<file path="src/rtl/ctrl_pipe_pkg.sv">
// Control-bundle layout, forward-select encodings and the bubble constant shared by the
// control pipeline and its hazard unit.
package ctrl_pipe_pkg;

    localparam int ALUOP_W = 4;
    localparam int CTRL_W  = ALUOP_W + 9;

    localparam int CTRL_JUMP       = 0;
    localparam int CTRL_BRANCH     = 1;
    localparam int CTRL_RWSEL      = 2;
    localparam int CTRL_ALUSRC_LSB = 3;
    localparam int CTRL_ALUOP_LSB  = 5;
    localparam int CTRL_MEMWRITE   = CTRL_ALUOP_LSB + ALUOP_W;
    localparam int CTRL_MEMREAD    = CTRL_MEMWRITE + 1;
    localparam int CTRL_MEMTOREG   = CTRL_MEMWRITE + 2;
    localparam int CTRL_REGWRITE   = CTRL_MEMWRITE + 3;

    localparam logic [1:0] FWD_RF  = 2'b00;
    localparam logic [1:0] FWD_MEM = 2'b01;
    localparam logic [1:0] FWD_WB  = 2'b10;

    localparam logic [CTRL_W-1:0] BUBBLE = '0;

endpackage

</file>
<file path="src/rtl/ctrl_pipe_stage_hazard.sv">
// Combinational RAW/load-use detection, IF/ID stall/flush and EX bubble request; zero latency.
// CTRL_PIPE_FWD_EN adds MEM/WB forward selects and narrows stalls to load-use only.
module ctrl_hazard_unit
    import ctrl_pipe_pkg::*;
#(
    parameter int REG_ADDR_W = 5
) (
    input  logic                  rst,
    input  logic                  mem_wait,
    input  logic                  ex_taken,
    input  logic                  id_valid,
    input  logic [REG_ADDR_W-1:0] id_rs1,
    input  logic [REG_ADDR_W-1:0] id_rs2,
    input  logic                  ex_valid,
    input  logic                  ex_regwrite,
    input  logic [REG_ADDR_W-1:0] ex_rd,
    input  logic                  mem_valid,
    input  logic                  mem_regwrite,
    input  logic [REG_ADDR_W-1:0] mem_rd,
`ifdef CTRL_PIPE_FWD_EN
    input  logic                  ex_memread,
    input  logic                  wb_valid,
    input  logic                  wb_regwrite,
    input  logic [REG_ADDR_W-1:0] wb_rd,
    output logic [1:0]            fwd_a,
    output logic [1:0]            fwd_b,
`endif
    output logic                  stall_if_id,
    output logic                  flush_if_id,
    output logic                  ex_bubble
);

    // A producer only counts if it really writes a nonzero register and ID is real.
    logic ex_wr;
    logic mem_wr;
    logic ex_hit;
    logic mem_hit_a;
    logic mem_hit_b;
    logic raw_stall;

    assign ex_wr     = id_valid && ex_valid && ex_regwrite && (ex_rd != '0);
    assign mem_wr    = id_valid && mem_valid && mem_regwrite && (mem_rd != '0);
    assign ex_hit    = ex_wr && ((ex_rd == id_rs1) || (ex_rd == id_rs2));
    assign mem_hit_a = mem_wr && (mem_rd == id_rs1);
    assign mem_hit_b = mem_wr && (mem_rd == id_rs2);

`ifdef CTRL_PIPE_FWD_EN
    logic wb_wr;

    assign wb_wr     = id_valid && wb_valid && wb_regwrite && (wb_rd != '0);
    assign raw_stall = ex_hit && ex_memread;

    always_comb begin
        fwd_a = FWD_RF;
        fwd_b = FWD_RF;
        if (!rst) begin
            if (mem_hit_a)                      fwd_a = FWD_MEM;
            else if (wb_wr && wb_rd == id_rs1)  fwd_a = FWD_WB;
            if (mem_hit_b)                      fwd_b = FWD_MEM;
            else if (wb_wr && wb_rd == id_rs2)  fwd_b = FWD_WB;
        end
    end
`else
    assign raw_stall = ex_hit || mem_hit_a || mem_hit_b;
`endif

    always_comb begin
        stall_if_id = 1'b0;
        flush_if_id = 1'b0;
        ex_bubble   = 1'b0;
        if (rst) begin
            stall_if_id = 1'b0;
        end else if (mem_wait) begin
            stall_if_id = 1'b1;
        end else if (ex_taken) begin
            flush_if_id = 1'b1;
            ex_bubble   = 1'b1;
        end else if (raw_stall) begin
            stall_if_id = 1'b1;
            ex_bubble   = 1'b1;
        end
    end

endmodule

</file>
<file path="src/rtl/ctrl_pipe_stage.sv">
// EX/MEM/WB control pipeline registers (1 cycle per stage) with bubble insertion on hazard or
// taken branch and a full freeze on mem_wait; CTRL_PIPE_FWD_EN exposes fwd_a/fwd_b.
module ctrl_pipe_stage
    import ctrl_pipe_pkg::*;
#(
    parameter int REG_ADDR_W = 5
) (
    input  logic                  clk,
    input  logic                  rst,
    input  logic                  id_valid,
    input  logic [CTRL_W-1:0]     id_ctrl,
    input  logic [REG_ADDR_W-1:0] id_rs1,
    input  logic [REG_ADDR_W-1:0] id_rs2,
    input  logic [REG_ADDR_W-1:0] id_rd,
    input  logic                  ex_taken,
    input  logic                  mem_wait,
    output logic [CTRL_W-1:0]     ex_ctrl,
    output logic [REG_ADDR_W-1:0] ex_rd,
    output logic                  ex_valid,
    output logic [CTRL_W-1:0]     mem_ctrl,
    output logic [REG_ADDR_W-1:0] mem_rd,
    output logic                  mem_valid,
    output logic                  wb_regwrite,
    output logic                  wb_memtoreg,
    output logic                  wb_rwsel,
    output logic [REG_ADDR_W-1:0] wb_rd,
    output logic                  stall_if_id,
`ifdef CTRL_PIPE_FWD_EN
    output logic [1:0]            fwd_a,
    output logic [1:0]            fwd_b,
`endif
    output logic                  flush_if_id
);

    logic                  ex_valid_q,    ex_valid_d;
    logic [CTRL_W-1:0]     ex_ctrl_q,     ex_ctrl_d;
    logic [REG_ADDR_W-1:0] ex_rd_q,       ex_rd_d;
    logic                  mem_valid_q,   mem_valid_d;
    logic [CTRL_W-1:0]     mem_ctrl_q,    mem_ctrl_d;
    logic [REG_ADDR_W-1:0] mem_rd_q,      mem_rd_d;
    logic                  wb_valid_q,    wb_valid_d;
    logic                  wb_regwrite_q, wb_regwrite_d;
    logic                  wb_memtoreg_q, wb_memtoreg_d;
    logic                  wb_rwsel_q,    wb_rwsel_d;
    logic [REG_ADDR_W-1:0] wb_rd_q,       wb_rd_d;
    logic                  ex_bubble;

    ctrl_hazard_unit #(
        .REG_ADDR_W (REG_ADDR_W)
    ) u_hazard (
        .rst          (rst),
        .mem_wait     (mem_wait),
        .ex_taken     (ex_taken),
        .id_valid     (id_valid),
        .id_rs1       (id_rs1),
        .id_rs2       (id_rs2),
        .ex_valid     (ex_valid_q),
        .ex_regwrite  (ex_ctrl_q[CTRL_REGWRITE]),
        .ex_rd        (ex_rd_q),
        .mem_valid    (mem_valid_q),
        .mem_regwrite (mem_ctrl_q[CTRL_REGWRITE]),
        .mem_rd       (mem_rd_q),
`ifdef CTRL_PIPE_FWD_EN
        .ex_memread   (ex_ctrl_q[CTRL_MEMREAD]),
        .wb_valid     (wb_valid_q),
        .wb_regwrite  (wb_regwrite_q),
        .wb_rd        (wb_rd_q),
        .fwd_a        (fwd_a),
        .fwd_b        (fwd_b),
`endif
        .stall_if_id  (stall_if_id),
        .flush_if_id  (flush_if_id),
        .ex_bubble    (ex_bubble)
    );

    always_comb begin
        ex_valid_d    = ex_valid_q;
        ex_ctrl_d     = ex_ctrl_q;
        ex_rd_d       = ex_rd_q;
        mem_valid_d   = mem_valid_q;
        mem_ctrl_d    = mem_ctrl_q;
        mem_rd_d      = mem_rd_q;
        wb_valid_d    = wb_valid_q;
        wb_regwrite_d = wb_regwrite_q;
        wb_memtoreg_d = wb_memtoreg_q;
        wb_rwsel_d    = wb_rwsel_q;
        wb_rd_d       = wb_rd_q;
        if (!mem_wait) begin
            if (ex_bubble) begin
                ex_valid_d = 1'b0;
                ex_ctrl_d  = BUBBLE;
                ex_rd_d    = '0;
            end else begin
                ex_valid_d = id_valid;
                ex_ctrl_d  = id_valid ? id_ctrl : BUBBLE;
                ex_rd_d    = id_rd;
            end
            mem_valid_d   = ex_valid_q;
            mem_ctrl_d    = ex_ctrl_q;
            mem_rd_d      = ex_rd_q;
            // WB keeps only the fields the writeback path consumes.
            wb_valid_d    = mem_valid_q;
            wb_regwrite_d = mem_ctrl_q[CTRL_REGWRITE];
            wb_memtoreg_d = mem_ctrl_q[CTRL_MEMTOREG];
            wb_rwsel_d    = mem_ctrl_q[CTRL_RWSEL];
            wb_rd_d       = mem_rd_q;
        end
    end

    always_ff @(posedge clk) begin
        if (rst) begin
            ex_valid_q    <= 1'b0;
            ex_ctrl_q     <= BUBBLE;
            ex_rd_q       <= '0;
            mem_valid_q   <= 1'b0;
            mem_ctrl_q    <= BUBBLE;
            mem_rd_q      <= '0;
            wb_valid_q    <= 1'b0;
            wb_regwrite_q <= 1'b0;
            wb_memtoreg_q <= 1'b0;
            wb_rwsel_q    <= 1'b0;
            wb_rd_q       <= '0;
        end else begin
            ex_valid_q    <= ex_valid_d;
            ex_ctrl_q     <= ex_ctrl_d;
            ex_rd_q       <= ex_rd_d;
            mem_valid_q   <= mem_valid_d;
            mem_ctrl_q    <= mem_ctrl_d;
            mem_rd_q      <= mem_rd_d;
            wb_valid_q    <= wb_valid_d;
            wb_regwrite_q <= wb_regwrite_d;
            wb_memtoreg_q <= wb_memtoreg_d;
            wb_rwsel_q    <= wb_rwsel_d;
            wb_rd_q       <= wb_rd_d;
        end
    end

    assign ex_valid    = ex_valid_q;
    assign ex_ctrl     = ex_ctrl_q;
    assign ex_rd       = ex_rd_q;
    assign mem_valid   = mem_valid_q;
    assign mem_ctrl    = mem_ctrl_q;
    assign mem_rd      = mem_rd_q;
    assign wb_regwrite = wb_valid_q && wb_regwrite_q;
    assign wb_memtoreg = wb_memtoreg_q;
    assign wb_rwsel    = wb_rwsel_q;
    assign wb_rd       = wb_rd_q;

endmodule

</file>
<file path="config.mk">
export PLATFORM = ihp-sg13g2
export DESIGN_NAME = ctrl_pipe_stage
export DESIGN_NICKNAME = d
export VERILOG_FILES = /design/src/rtl/ctrl_pipe_pkg.sv /design/src/rtl/ctrl_pipe_stage_hazard.sv /design/src/rtl/ctrl_pipe_stage.sv
export SDC_FILE = /design/constraint.sdc
export NUM_CORES = 1
export LEC_CHECK = 0
export BUFFER_PORTS_ARGS = -buffer_cell sg13g2_buf_1
export CORE_UTILIZATION = 52
export DETAILED_ROUTE_END_ITERATION = 6
export PLACE_DENSITY = 0.92
export SLEW_MARGIN = 20
export SYNTH_ARGS = -nofsm -noshare
export SYNTH_HDL_FRONTEND = slang
export SYNTH_HIERARCHICAL = 1
export SYNTH_SLANG_ARGS = --single-unit
</file>
<file path="constraint.sdc">
create_clock -name clk -period 1.6 [get_ports clk]
set_clock_uncertainty 0.1 [all_clocks]
set_input_delay 0.08 -clock clk [delete_from_list [all_inputs] [get_ports clk]]
set_output_delay 0.08 -clock clk [all_outputs]
set_load 0.05 [all_outputs]
</file>
Yosys cells after proc, flatten, opt, wreduce, memory -nomap -nowiden
Cells that the tools add are included.
W data, S select, Z words.
{"block": "totals", "register_bits": 47}
{"block": "op_classes", "n_reduce_logical": 15, "muxes": 14, "eq_ne": 4}
{"op": "$mux W13", "count": 2}
{"op": "$eq A5 B5 Y1", "count": 4}
{"op": "$mux W1", "count": 11}
{"op": "$logic_and A1 B1 Y1", "count": 10}
{"op": "$reduce_bool A5 Y1", "count": 2}
{"op": "$mux W5", "count": 1}
{"op": "$logic_or A1 B1 Y1", "count": 3}

Depth between registers and ports, before layout
Gate-level depths: netlist of run 1.
{"block": "depth", "depth_word": 11, "mapped_depth": 9}

Modules after synthesis
Netlist of run 1, hierarchy kept.
{"module": "ctrl_pipe_stage", "instances": 1, "area_each_um2": 3900.3, "cells_per_inst": 203, "seq_area_each_um2": 2302.5}
{"module": "ctrl_hazard_unit", "instances": 1, "area_each_um2": 551.5, "cells_per_inst": 48, "seq_area_each_um2": 0.0}

Least setup slack after synthesis of run 1
No wires, ideal clock.
{"block": "synth_path", "kind": "reg-to-reg", "from": "register ex_rd_q[3], in the netlist ex_rd[3]", "to": "register ex_ctrl_q[12], in the netlist ex_ctrl[12]", "arrival_time_ps": 1213, "setup_ps": 123, "synth_period_minus_slack_ps": 1436, "path_buffers": 1, "slack_ps": 164, "required_time_ps": 1377, "stages_incl_launch_ff": 10, "cell_sequence": "dfrbpq_1 xor2_1 nor3_1 a22oi_1 nand3b_1 nand3b_1 nor2b_2 buf_8 a22oi_1 nor2_1"}
{"block": "synth_via", "elab_chain_len": 10}
{"item": "from (decl)", "line": "ctrl_pipe_stage.sv:37", "text": "logic [REG_ADDR_W-1:0] ex_rd_q, ex_rd_d;"}
{"item": "from (signal assigned)", "line": "ctrl_pipe_stage.sv:126", "text": "ex_rd_q <= ex_rd_d;"}
{"item": "$eq A5 B5 Y1 / $reduce_bool A5 Y1 (equally long branches)", "line": "ctrl_pipe_stage_hazard.sv:43, ctrl_pipe_stage_hazard.sv:41"}
{"item": "$logic_or A1 B1 Y1 / $logic_and A1 B1 Y1 (equally long branches)", "line": "ctrl_pipe_stage_hazard.sv:43, ctrl_pipe_stage_hazard.sv:41"}
{"item": "$logic_and A1 B1 Y1 *", "line": "ctrl_pipe_stage_hazard.sv:43", "text": "assign ex_hit = ex_wr && ((ex_rd == id_rs1) || (ex_rd == id_rs2));"}
{"item": "$logic_or A1 B1 Y1 * (2 in a row)", "line": "ctrl_pipe_stage_hazard.sv:64", "text": "assign raw_stall = ex_hit || mem_hit_a || mem_hit_b;"}
{"item": "$mux W1 *", "line": "ctrl_pipe_stage_hazard.sv:78", "text": "end else if (raw_stall) begin"}
{"item": "$mux W1 *", "line": "ctrl_pipe_stage_hazard.sv:75", "text": "end else if (ex_taken) begin"}
{"item": "$mux W1 *", "line": "ctrl_pipe_stage_hazard.sv:73", "text": "end else if (mem_wait) begin"}
{"item": "$mux W1 *", "line": "ctrl_pipe_stage_hazard.sv:71", "text": "if (rst) begin"}
{"item": "named net ex_bubble", "line": "ctrl_pipe_stage.sv:46", "text": "logic ex_bubble;"}
{"item": "$mux W13 *", "line": "ctrl_pipe_stage.sv:89", "text": "if (ex_bubble) begin"}
{"item": "to (signal assigned)", "line": "ctrl_pipe_stage.sv:125", "text": "ex_ctrl_q <= ex_ctrl_d;"}
{"item": "to (decl)", "line": "ctrl_pipe_stage.sv:36", "text": "logic [CTRL_W-1:0] ex_ctrl_q, ex_ctrl_d;"}
Mark *: on every way through the listed nets, which the timed path passes. The rest lies on a longest branch.
A chain may end at the register's enable or synchronous reset.

Worst setup path after layout of run 1
{"block": "layout_path", "from": "register ex_rd_q[4], in the netlist ex_rd[4]", "to": "register ex_ctrl_q[0], in the netlist ex_ctrl[0]"}
The elaborated chain is that of the path after synthesis.

==> impl_results.md, run 1 <==
* Outcome: finished, final reports clean
* WP data required at 1600 ps
* DRC Markers at 0
* Max-fanout violation count at 0
* Fillers at 427
* Die H at 128 um
* Fin. Hold Viols at 0
* Core ar. at 8360 um^2
* Share of post-route cells with drive strength above 1 at 0.0690
* Slew Limit Fails at 0
* Fmax at 677 MHz
* Initial antenna violation count at 0
* Min setup slack post-route at 123 ps
* Worst setup SP type: flip-flop
* Final TNS setup at 0 ps
* Pre-CTS WS at 94.1 ps
* Starting DRC count in detailed routing at 159
* Final Critical Period at about 1500 ps
* Max cap viols at 0
* CTS tree: built
* Synth top area share at 0.517
* Die width at around 130 um
* GR Util All Layers at 0.0776
* Routed vias/inst at 5.31
* Syn_area_per_cell at 17.7 um^2
* Distinct cells, synth at 22
* Synth area leaders: dfrbpq_1, xor2_1, a21oi_1
* IO Count at 81
* Grt total ovfl at 0
* Core Rows at 24
* Top cell type by total area after synthesis: dfrbpq_1
* Ys Warns at 4
* Leakage power at between 150 and 200 nW
* Netlist Area Pre-Place at 4450 um^2
* Worst Tran Pin Value at 244 ps
* Worst EP arrival at 1480 ps
* Total wire length at roughly 9000 um
* Max-slew headroom at 0.903
* Root Buffer: buf_4
* Sequential Area at 2310 um^2
* Unrepaired setup endpoints after global routing: false
* Clock transition at path regs at around 40 ps
* CTS Buf Count at 9
* Number of detailed-route iterations in the first pass at 4
* Vias at 2154
* Nets at 440
* Final setup viols at 0
* Initial core utilization at 0.533
* Routability cong. at 0.502
* Number of H-tree levels at 3
* # port buffers at 80
* Final period util at 0.923
* Clock buffer depth at 2
* Antenna Nets Post-Route at 0
* Global-route wire length before repair at 13900 um
* Pwr dens at 425 nW/um^2
* # clock sinks at 47
* N_diodes at 0
* Tapcells at 0
* Post-CTS Setup Inserts at 0
* Synth Register Bits at 47
* WL/cell at 22.2 um
* Synthesized instance count at 251
* Hold Crit Class: input port to flip-flop
* CP max FO at 6
* Area Overhead vs Synth at 24.6%
* Top_reg_cell synth: dfrbpq_1
* Max IR drop VDD at 4020 uV
* Commonest non-fill, non-tap cells in the layout: buf_1, tiehi, dfrbpq_1
* Detailed Place HPWL at ~7200 um
* Largest net degree at the start of global routing at 9
* Vias in the first global route at 2128
* Crit Path Category: flip-flop to flip-flop
* Multi-input logic area at 1800 um^2
* Most common cell after layout, fill and taps aside: buf_1
* Area of the die at between 15000 and 20000 um^2
* Clk Latency, worst-skew pair at 220 ps
* Worst Setup End Kind: flip-flop
* Sequential area share after synthesis at 0.517
==> metrics by stage <==
step	cells	hold slack, ps	power, W	area, um^2	util
after detailed placement	384	173	0.00191	5190	0.621
after CTS	406	2.40	0.00237	5530	0.661
after global placement	384	177	0.00190	5190	0.621
after global routing	406	10.1	0.00244	5550	0.663
final	406	13.3	0.00236	5550	0.663
after floorplan	297	103	0.00186	4790	-
==> flip-flops by register name, indices dropped and copies added (netlist names) <==
register,flops
wb_regwrite_q,1
mem_rd,5
mem_ctrl,13
mem_valid,1
wb_rwsel,1
wb_rd,5
ex_ctrl,13
ex_valid,1
ex_rd,5
wb_valid_q,1
wb_memtoreg,1
==> layer usage <==
layer / GRT usage / wire length, um
Metal4: 0.00236 / 238
Metal2: 0.234 / 5670
Metal3: 0.0928 / 3110
Metal5: 0 / 0
==> path summary, 6_finish.rpt <==
| kind | start | to | slack (ps) | depth (start not counted) |
|---|---|---|---|---|
| worst max-delay path | ex_rd[4] | ex_ctrl[0] | 120 | 9 |
| worst min-delay path | id_ctrl[5] | ex_ctrl[5] | 10 | 4 |
| worst max register to register | ex_rd[4] | ex_ctrl[0] | 120 | 9 |
| worst min register to register | wb_rd[1] | wb_rd[1] | 200 | 2 |
==> power by group <==
part / total [W] / internal [W] / switching [W]
sequential: 0.00165 / 0.00163 / 0.0000222
combinational: 0.000264 / 0.000105 / 0.000158
clock: 0.000447 / 0.000209 / 0.000238
total: 0.00236 / 0.00194 / 0.000419
==> layout make-up <==
class / instances / share of cell area
Inverter: 2 / 0.00196
Sequential cell: 47 / 0.416
Timing Repair Buffer: 115 / 0.171
Tie cell: 47 / 0.0615
Clock buffer: 9 / 0.0236
Clock inverter: 1 / 0.000981
Multi-Input combinational cell: 185 / 0.325
==> cells by family after synthesis <==
group	after synthesis	synth area share
simple gates	114	0.225
other cells	1	0.00163
xor+xnor	20	0.0652
compound gates	51	0.112
flops	47	0.517
buf+inv	18	0.0791
==> worst max-delay path, cell delays in order, from the launching register on <==
cell and delay [ps]:
dfrbpq_1 280, xor2_1 150, nor2_1 50, a22oi_1 100, nand3b_1 100, nand3b_1 150
nor2b_2 110, buf_1 160, a22oi_1 90, nor2_1 60
==> cells in the mapped netlist (2+ instances only) <==
library cell / instances
nand2b_1: 30
nor2b_2: 11
inv_1: 2
buf_1: 2
xor2_1: 20
nor3_1: 4
buf_4: 2
buf_16: 4
dfrbpq_1: 47
buf_2: 5
nand2_1: 29
nor2b_1: 3
a21oi_1: 31
nand3b_1: 5
nor2_1: 24
nor4_1: 2
and2_1: 2
a22oi_1: 20
buf_8: 3
nand3_1: 3
==> timing repair <==
action                                  CTS  global route
hold buffers                             12             0
endpoints found under the setup margin    0            12
gates resized for setup                   0             6
hold endpoints to repair                 13             0
No activity file was read; power rests on OpenSTA's default activity.
==> run 2: changes to the inputs <==
- CORE_UTILIZATION: 52 -> 51
- CTS_CLUSTER_SIZE: default -> 7
- PLACE_DENSITY: 0.92 -> default
- PLACE_DENSITY_LB_ADDON: default -> 0.2
- SYNTH_HIERARCHICAL: 1 -> default
==> run 2 against run 1 <==
Against the previous run:
- combinational power fell by 21%
- critical path depth fell by 2
- die area down 3.7%
- area after synthesis shrank 6.9%
- sequential cell count did not move
- global-route usage up 0.61 points
- worst setup slack better by 9.2 ps
- clock power increased by 3%
- largest cell class unchanged
- largest power group unchanged
==> impl_results.md, run 2 <==
* Max-slew headroom at 0.877 (was 0.903)
* Sequential area share after synthesis at 0.555 (was 0.517)
* # port buffers at 80 (unchanged)
* Share of post-route cells with drive strength above 1 at 0.0660 (was 0.0690)
* Final TNS setup at 0 ps (unchanged)
* Die H at 125 um (was 128 um)
* Clock buffer depth at 2 (unchanged)
* Count leader, synth: dfrbpq_1 (unchanged)
* Number of detailed-route iterations in the first pass at 4 (unchanged)
* Logic pwr share at 0.091 (was 0.112)
* Slew Limit Fails at 0 (unchanged)
* Sequential power share at 0.709 (was 0.699)
* Clock transition at path regs at 50 ps (was 40 ps)
* CP max FO at 6 (unchanged)
* Hold endpoint: ex_rd[4] (was ex_ctrl[5])
* Max cap viols at 0 (unchanged)
* Worst EP arrival at 1290 ps (was 1480 ps)
* Hold Crit Class: input port to flip-flop (unchanged)
* CTS Buf Count at 9 (unchanged)
* Clock power frac at 0.200 (was 0.190)
* Fin. Hold Viols at 0 (unchanged)
* Worst Setup End Kind: primary output (was flip-flop)
* Top cell type by total area after synthesis: dfrbpq_1 (unchanged)
* Unrepaired setup endpoints after global routing: false (unchanged)
* GR Util All Layers at 0.0837 (was 0.0776)
* WP data required at 1420 ps (was 1600 ps)
* Most common cell after layout, fill and taps aside: buf_1 (unchanged)
* Most common library cells after synthesis: dfrbpq_1, nand2_1, nand2b_1 (was dfrbpq_1, a21oi_1, nand2b_1)
* Crit. Startpoint: mem_rd[3] (was ex_rd[4])
* R2R Setup Slk at 310 ps (was 120 ps)
* Worst Tran Pin Value at 309 ps (was 244 ps)
* Leakage power at 170 nW (was 200 nW)
* Synth top area share at 0.555 (was 0.517)
* Sequential Area at 2320 um^2 (was 2310 um^2)
* Detailed Place HPWL at 6950 um (was 7210 um)
* Clk Latency, worst-skew pair at 240 ps (was 220 ps)
* Multi-input logic area at 1700 um^2 (was 1800 um^2)
* Total wire length at 8970 um (was 9020 um)
* Starting DRC count in detailed routing at 100 (was 159)
* Sw Ratio at 0.167 (was 0.178)
* Commonest non-fill, non-tap cells in the layout: buf_1, tiehi, nand2_1, dfrbpq_1, nand2b_1 (was buf_1, tiehi, dfrbpq_1)
* Die width at 125 um (was 128 um)
* Worst Hold Path Cells at 4 (unchanged)
* Fillers at 366 (was 427)
* Synth Register Bits at 47 (unchanged)
* CTS tree: built (unchanged)
* DRC Markers at 0 (unchanged)
* Total internal power at 0.00191 W (was 0.00194 W)
* Routability cong. at 0.510 (was 0.502)
* Initial core utilization at 0.531 (was 0.533)
* Largest net degree at the start of global routing at 9 (unchanged)
* Area Overhead vs Synth at 33.8% (was 24.6%)
* IO Count at 81 (unchanged)
* Synth area leaders: dfrbpq_1, nand2_1, nand2b_1 (was dfrbpq_1, xor2_1, a21oi_1)
* Worst hold start: ex_taken (was id_ctrl[5])
* Initial antenna violation count at 0 (unchanged)
* Worst setup SP type: flip-flop (unchanged)
* FF-to-FF Start: mem_rd[3] (was ex_rd[4])
* Vias in the first global route at 2122 (was 2128)
* Core ar. at 7800 um^2 (was 8360 um^2)
* Nets at 428 (was 440)
* Final setup viols at 0 (unchanged)
* Grt total ovfl at 0 (unchanged)
* Fmax at 681 MHz (was 677 MHz)
* # clock sinks at 47 (unchanged)
* N_diodes at 0 (unchanged)
* Netlist Area Pre-Place at 4150 um^2 (was 4450 um^2)
* Vias at 2022 (was 2154)
* Number of H-tree levels at 3 (unchanged)
* Tapcells at 0 (unchanged)
* Syn_area_per_cell at 17.6 um^2 (was 17.7 um^2)
* Utilization after layout at 0.711 (was 0.663)
* Root Buffer: buf_4 (unchanged)
* Worst reg2reg path depth at 7 (was 9)
* Max IR drop VDD at 4060 uV (was 4020 uV)
* WL Metal2 at 5040 um (was 5670 um)
* Core Rows at 23 (was 24)
* Antenna Nets Post-Route at 0 (unchanged)
* Pwr dens at 414 nW/um^2 (was 425 nW/um^2)
* Outcome: finished, final reports clean (unchanged)
* Max-fanout violation count at 0 (unchanged)
* Routed vias/inst at 5.13 (was 5.31)
* Distinct cells, synth at 24 (was 22)
* Synthesized instance count at 235 (was 251)
* Crit Path Category: flip-flop to primary output (was flip-flop to flip-flop)
* Ys Warns at 1 (was 4)
* Final Critical Period at 1470 ps (was 1480 ps)
* Metal3 WL post-DR at 3610 um (was 3110 um)
* Metal4 WL post-DR at 324 um (was 238 um)
* Sw power at 0.000384 W (was 0.000419 W)
* Area of the die at 15700 um^2 (was 16300 um^2)
* WL/cell at 22.8 um (was 22.2 um)
* FF-to-FF End: ex_ctrl[4] (was ex_ctrl[0])
* Final period util at 0.917 (was 0.923)
* Top_reg_cell synth: dfrbpq_1 (unchanged)
* Global-route wire length before repair at 14200 um (was 13900 um)
[run 2: changes by cell type in the layout (fill, tap and decap cells not counted), sizes merged, moves of 7 or more]
cell	delta
dlygate4sd3	+7
nor2	-24
and2	+12
xor2	-8
nand2	+10
a21o	+15
a22oi	-20
xnor2	+8
nor2b	-13
[run 2: metrics by stage]
stage | total power (W) | setup slack [ps] | instance area [um^2] | std cells | hold slack (ps)
floorplan | 0.00176 | 207 | 4480 | 281 | 85.1
global placement | 0.00182 | 304 | 5080 | 364 | 153
detailed placement | 0.00182 | 293 | 5080 | 364 | 157
CTS | 0.00230 | 16.0 | 5530 | 393 | 37.0
global route | 0.00238 | 33.0 | 5550 | 394 | 57.4
finish | 0.00230 | 132 | 5550 | 394 | 46.4
[run 2: power groups by stage]
stage / logic [W] / registers, W / clock network, W
floorplan: 0.0000864 / 0.00168 / 0
global placement: 0.000176 / 0.00165 / 0
detailed placement: 0.000177 / 0.00165 / 0
CTS: 0.000206 / 0.00163 / 0.000472
global route: 0.000228 / 0.00163 / 0.000522
finish: 0.000208 / 0.00163 / 0.000459
[run 2: critical path, stage by stage, from the launching register on]
cell and delay (ps):
dfrbpq_2 240, xor2_1 120, nor3_1 110, nand3_1 120
a21oi_2 120, or2_2 110, a21o_1 130, buf_8 100
[run 2: timing repair]
item	in CTS	in global routing
hold buffers	19	0
setup buffers	0	1
endpoints found under the hold margin	21	0
setup endpoints to repair	0	1
resized for setup	0	8
[run 2: kinds of logic (layout without fill, tap and decap cells)]
logic type                Yosys count  count (layout)  synth area share
xor gates and xnor gates           20              20            0.0700
buffers and inverters              16             129            0.0319
AOI/OAI and AO/OA                  50              50             0.125
other                               1              47           0.00175
DFF                                47              47             0.555
and+or+nand+nor                   101             101             0.216
[run 2: how the worst max path moves through the flow]
stage | cells past startpoint | slack (ps) | to
after floorplan | 7 | 210 | stall_if_id
after global placement | 7 | 300 | stall_if_id
after detailed placement | 7 | 290 | stall_if_id
after CTS | 7 | 20 | stall_if_id
after global routing | 7 | 30 | stall_if_id
final | 7 | 130 | stall_if_id
[run 2: cell type report]
class                           count  area share
Tie cell                           47      0.0615
Timing Repair Buffer              118       0.188
Sequential cell                    47       0.418
Clock buffer                        9      0.0235
Clock inverter                      1    0.000981
Multi-Input combinational cell    171       0.307
Inverter                            1    0.000981
[run 2: layer usage]
metal,part of all wire,track usage,up-vias
Metal2,0.56,0.234,896
Metal1,-,-,1078
Metal3,0.40,0.114,48
Metal4,0.036,0.00365,0
Metal5,0,0,-
==> run 3: changes to the inputs <==
- CELL_PAD_IN_SITES_DETAIL_PLACEMENT: default -> 1
- CELL_PAD_IN_SITES_GLOBAL_PLACEMENT: default -> 2
- CORE_UTILIZATION: 51 -> 33
==> run 3 against run 2 <==
Against the previous run:
- design area about the same
- sequential power about the same
- first-iteration DRC count down 44%
- sequential cell count unchanged
- worst setup slack better by 3.5 ps
- count of clock-buffer cells in the layout unchanged
- non-clock buffer count down 1
- utilization down 26 points
- critical endpoint unchanged
- routed wire length up 6.6%
- hold slack worse by 10 ps
==> impl_results.md, run 3 (synthesis gave the netlist of run 2 again) <==
* Final setup viols at 0 (unchanged)
* Starting DRC count in detailed routing at 56 (was 100)
* Tapcells at 0 (unchanged)
* Fin. Hold Viols at 0 (unchanged)
* Commonest non-fill, non-tap cells in the layout: buf_1, tiehi, dfrbpq_1 (was buf_1, tiehi, nand2_1, dfrbpq_1, nand2b_1)
* Die width at 147 um (was 125 um)
* Worst Tran Pin Value at 298 ps (was 309 ps)
* Vias in the first global route at 2217 (was 2122)
* Area Overhead vs Synth at 33.7% (was 33.8%)
* Unrepaired setup endpoints after global routing: false (unchanged)
* Critical Path End: stall_if_id (unchanged)
* Area of the die at 21600 um^2 (was 15700 um^2)
* Total wire length at 9560 um (was 8970 um)
* DRC Markers at 0 (unchanged)
* Detailed Place HPWL at 7620 um (was 6950 um)
* GR Util All Layers at 0.0638 (was 0.0837)
* Core Rows at 29 (was 23)
* WP data required at 1420 ps (about the same)
* CTS Buf Count at 9 (unchanged)
* Clock buffer depth at 2 (unchanged)
* Global-route wire length before repair at 15100 um (was 14200 um)
* FF-to-FF Start: ex_rd[2] (was mem_rd[3])
* Share of post-route cells with drive strength above 1 at 0.0687 (was 0.0660)
* Max-slew headroom at 0.881 (was 0.877)
* Worst Setup End Kind: primary output (unchanged)
* Metal2 GRT Util at 0.166 (was 0.234)
* Sequential Area at 2310 um^2 (was 2320 um^2)
* Routability cong. at 0.507 (was 0.510)
* CTS tree: built (unchanged)
* IO Count at 81 (unchanged)
* WL/cell at 24.3 um (was 22.8 um)
* N_diodes at 0 (unchanged)
* FF-to-FF End: ex_ctrl[4] (unchanged)
* Final Instance Area at 5540 um^2 (was 5550 um^2)
* Most Crowded Layer GR: Metal2 (unchanged)
* Antenna Nets Post-Route at 0 (unchanged)
* # clock sinks at 47 (unchanged)
* Number of detailed-route iterations in the first pass at 4 (unchanged)
* R2R Setup Slk at 180 ps (was 310 ps)
* Leakage power at 399 nW (was 170 nW)
* Final TNS setup at 0 ps (unchanged)
* Initial antenna violation count at 0 (unchanged)
* Power, Total at 0.00231 W (was 0.00230 W)
* Root Buffer: buf_4 (unchanged)
* Worst reg2reg path depth at 7 (unchanged)
* Multi-input logic area at 1720 um^2 (was 1700 um^2)
* Final period util at 0.915 (was 0.917)
* CP max FO at 6 (unchanged)
* Clock transition at path regs at 50 ps (about the same)
* Die H at 147 um (was 125 um)
* Initial core utilization at 0.340 (was 0.531)
* Nets at 427 (was 428)
* Worst setup SP type: flip-flop (unchanged)
* Grt total ovfl at 0 (unchanged)
* Vias at 1961 (was 2022)
* Number of H-tree levels at 3 (unchanged)
* Crit. Startpoint: mem_rd[1] (was mem_rd[3])
* Fmax at 683 MHz (was 681 MHz)
* Core ar. at 12200 um^2 (was 7800 um^2)
* GR Util Metal4 at 0 (was 0.00365)
* Hold Crit Class: input port to flip-flop (unchanged)
* Metal3 GRT Util at 0.0975 (was 0.114)
* Max-fanout violation count at 0 (unchanged)
* Outcome: finished, final reports clean (unchanged)
* Slew Limit Fails at 0 (unchanged)
* Final Critical Period at 1460 ps (was 1470 ps)
* Hold Worst Slack at 36.3 ps (was 46.4 ps)
* Most common cell after layout, fill and taps aside: buf_1 (unchanged)
* Pwr dens at 417 nW/um^2 (was 414 nW/um^2)
* Area post-placement at 5070 um^2 (was 5080 um^2)
* Fillers at 898 (was 366)
* Crit Path Category: flip-flop to primary output (unchanged)
* # port buffers at 80 (unchanged)
* Clk Latency, worst-skew pair at 240 ps (about the same)
* Routed vias/inst at 4.99 (was 5.13)
* Largest net degree at the start of global routing at 9 (unchanged)
* Max cap viols at 0 (unchanged)
* Max IR drop VDD at 4950 uV (was 4060 uV)
* Worst EP arrival at 1280 ps (was 1290 ps)
* Worst Hold Path Cells at 2 (was 4)
## run 3: cell count changes in the layout (fill, tap and decap cells not counted), sizes merged
cell,before,now
dlygate4sd3,19,18
## run 3: repair_timing
item / CTS / global route
setup buffers: 0 / 2
pin swaps: 1 / 6
hold endpoints to repair: 18 / 0
hold buffers: 18 / 0
setup endpoints to repair: 1 / 8
gates resized for setup: 2 / 6
## run 3: cell type report
class	count	share of cell area
Clock buffer	9	0.0236
Clock inverter	1	0.000982
Inverter	1	0.000982
Multi-Input combinational cell	171	0.310
Sequential cell	47	0.417
Tie cell	47	0.0615
Timing Repair Buffer	117	0.186
## run 3: report_power, final
part	switching (W)	internal, W
clock network	0.000268	0.000209
registers	0.0000157	0.00161
logic	0.000119	0.0000891
## run 3: worst max-delay path, cell delays in order (launching register included)
cell and delay, ps:
dfrbpq_2 230, xor2_1 130, nor3_2 120, nand3_1 120, a21oi_2 120, or2_2 110, a21o_1 120, buf_8 100
## run 3: stage by stage
stage	util	instances	worst slack (ps)
after floorplan	-	281	207
after global placement	0.416	363	112
after detailed placement	0.416	363	66.4
after CTS	0.451	391	4.05
after global routing	0.454	393	2.11
final	0.454	393	136
## run 3: layer usage
metal / routed length, um / up-vias / part of all wire
Metal5: 0 / - / 0
Metal4: 3 / 0 / 0.00031
Metal3: 4140 / 2 / 0.43
Metal2: 5420 / 880 / 0.57
Metal1: - / 1079 / -
## run 3: worst min path at each step
| stage | start | end |
|---|---|---|
| 6_report | rst | mem_rd[1] |
| 5_1_grt | rst | mem_rd[1] |
| 4_1_cts | rst | mem_rd[0] |
| 3_5_place_dp | id_rd[3] | ex_rd[3] |
| 3_3_place_gp | id_rd[3] | ex_rd[3] |
| 2_1_floorplan | id_rd[0] | ex_rd[0] |
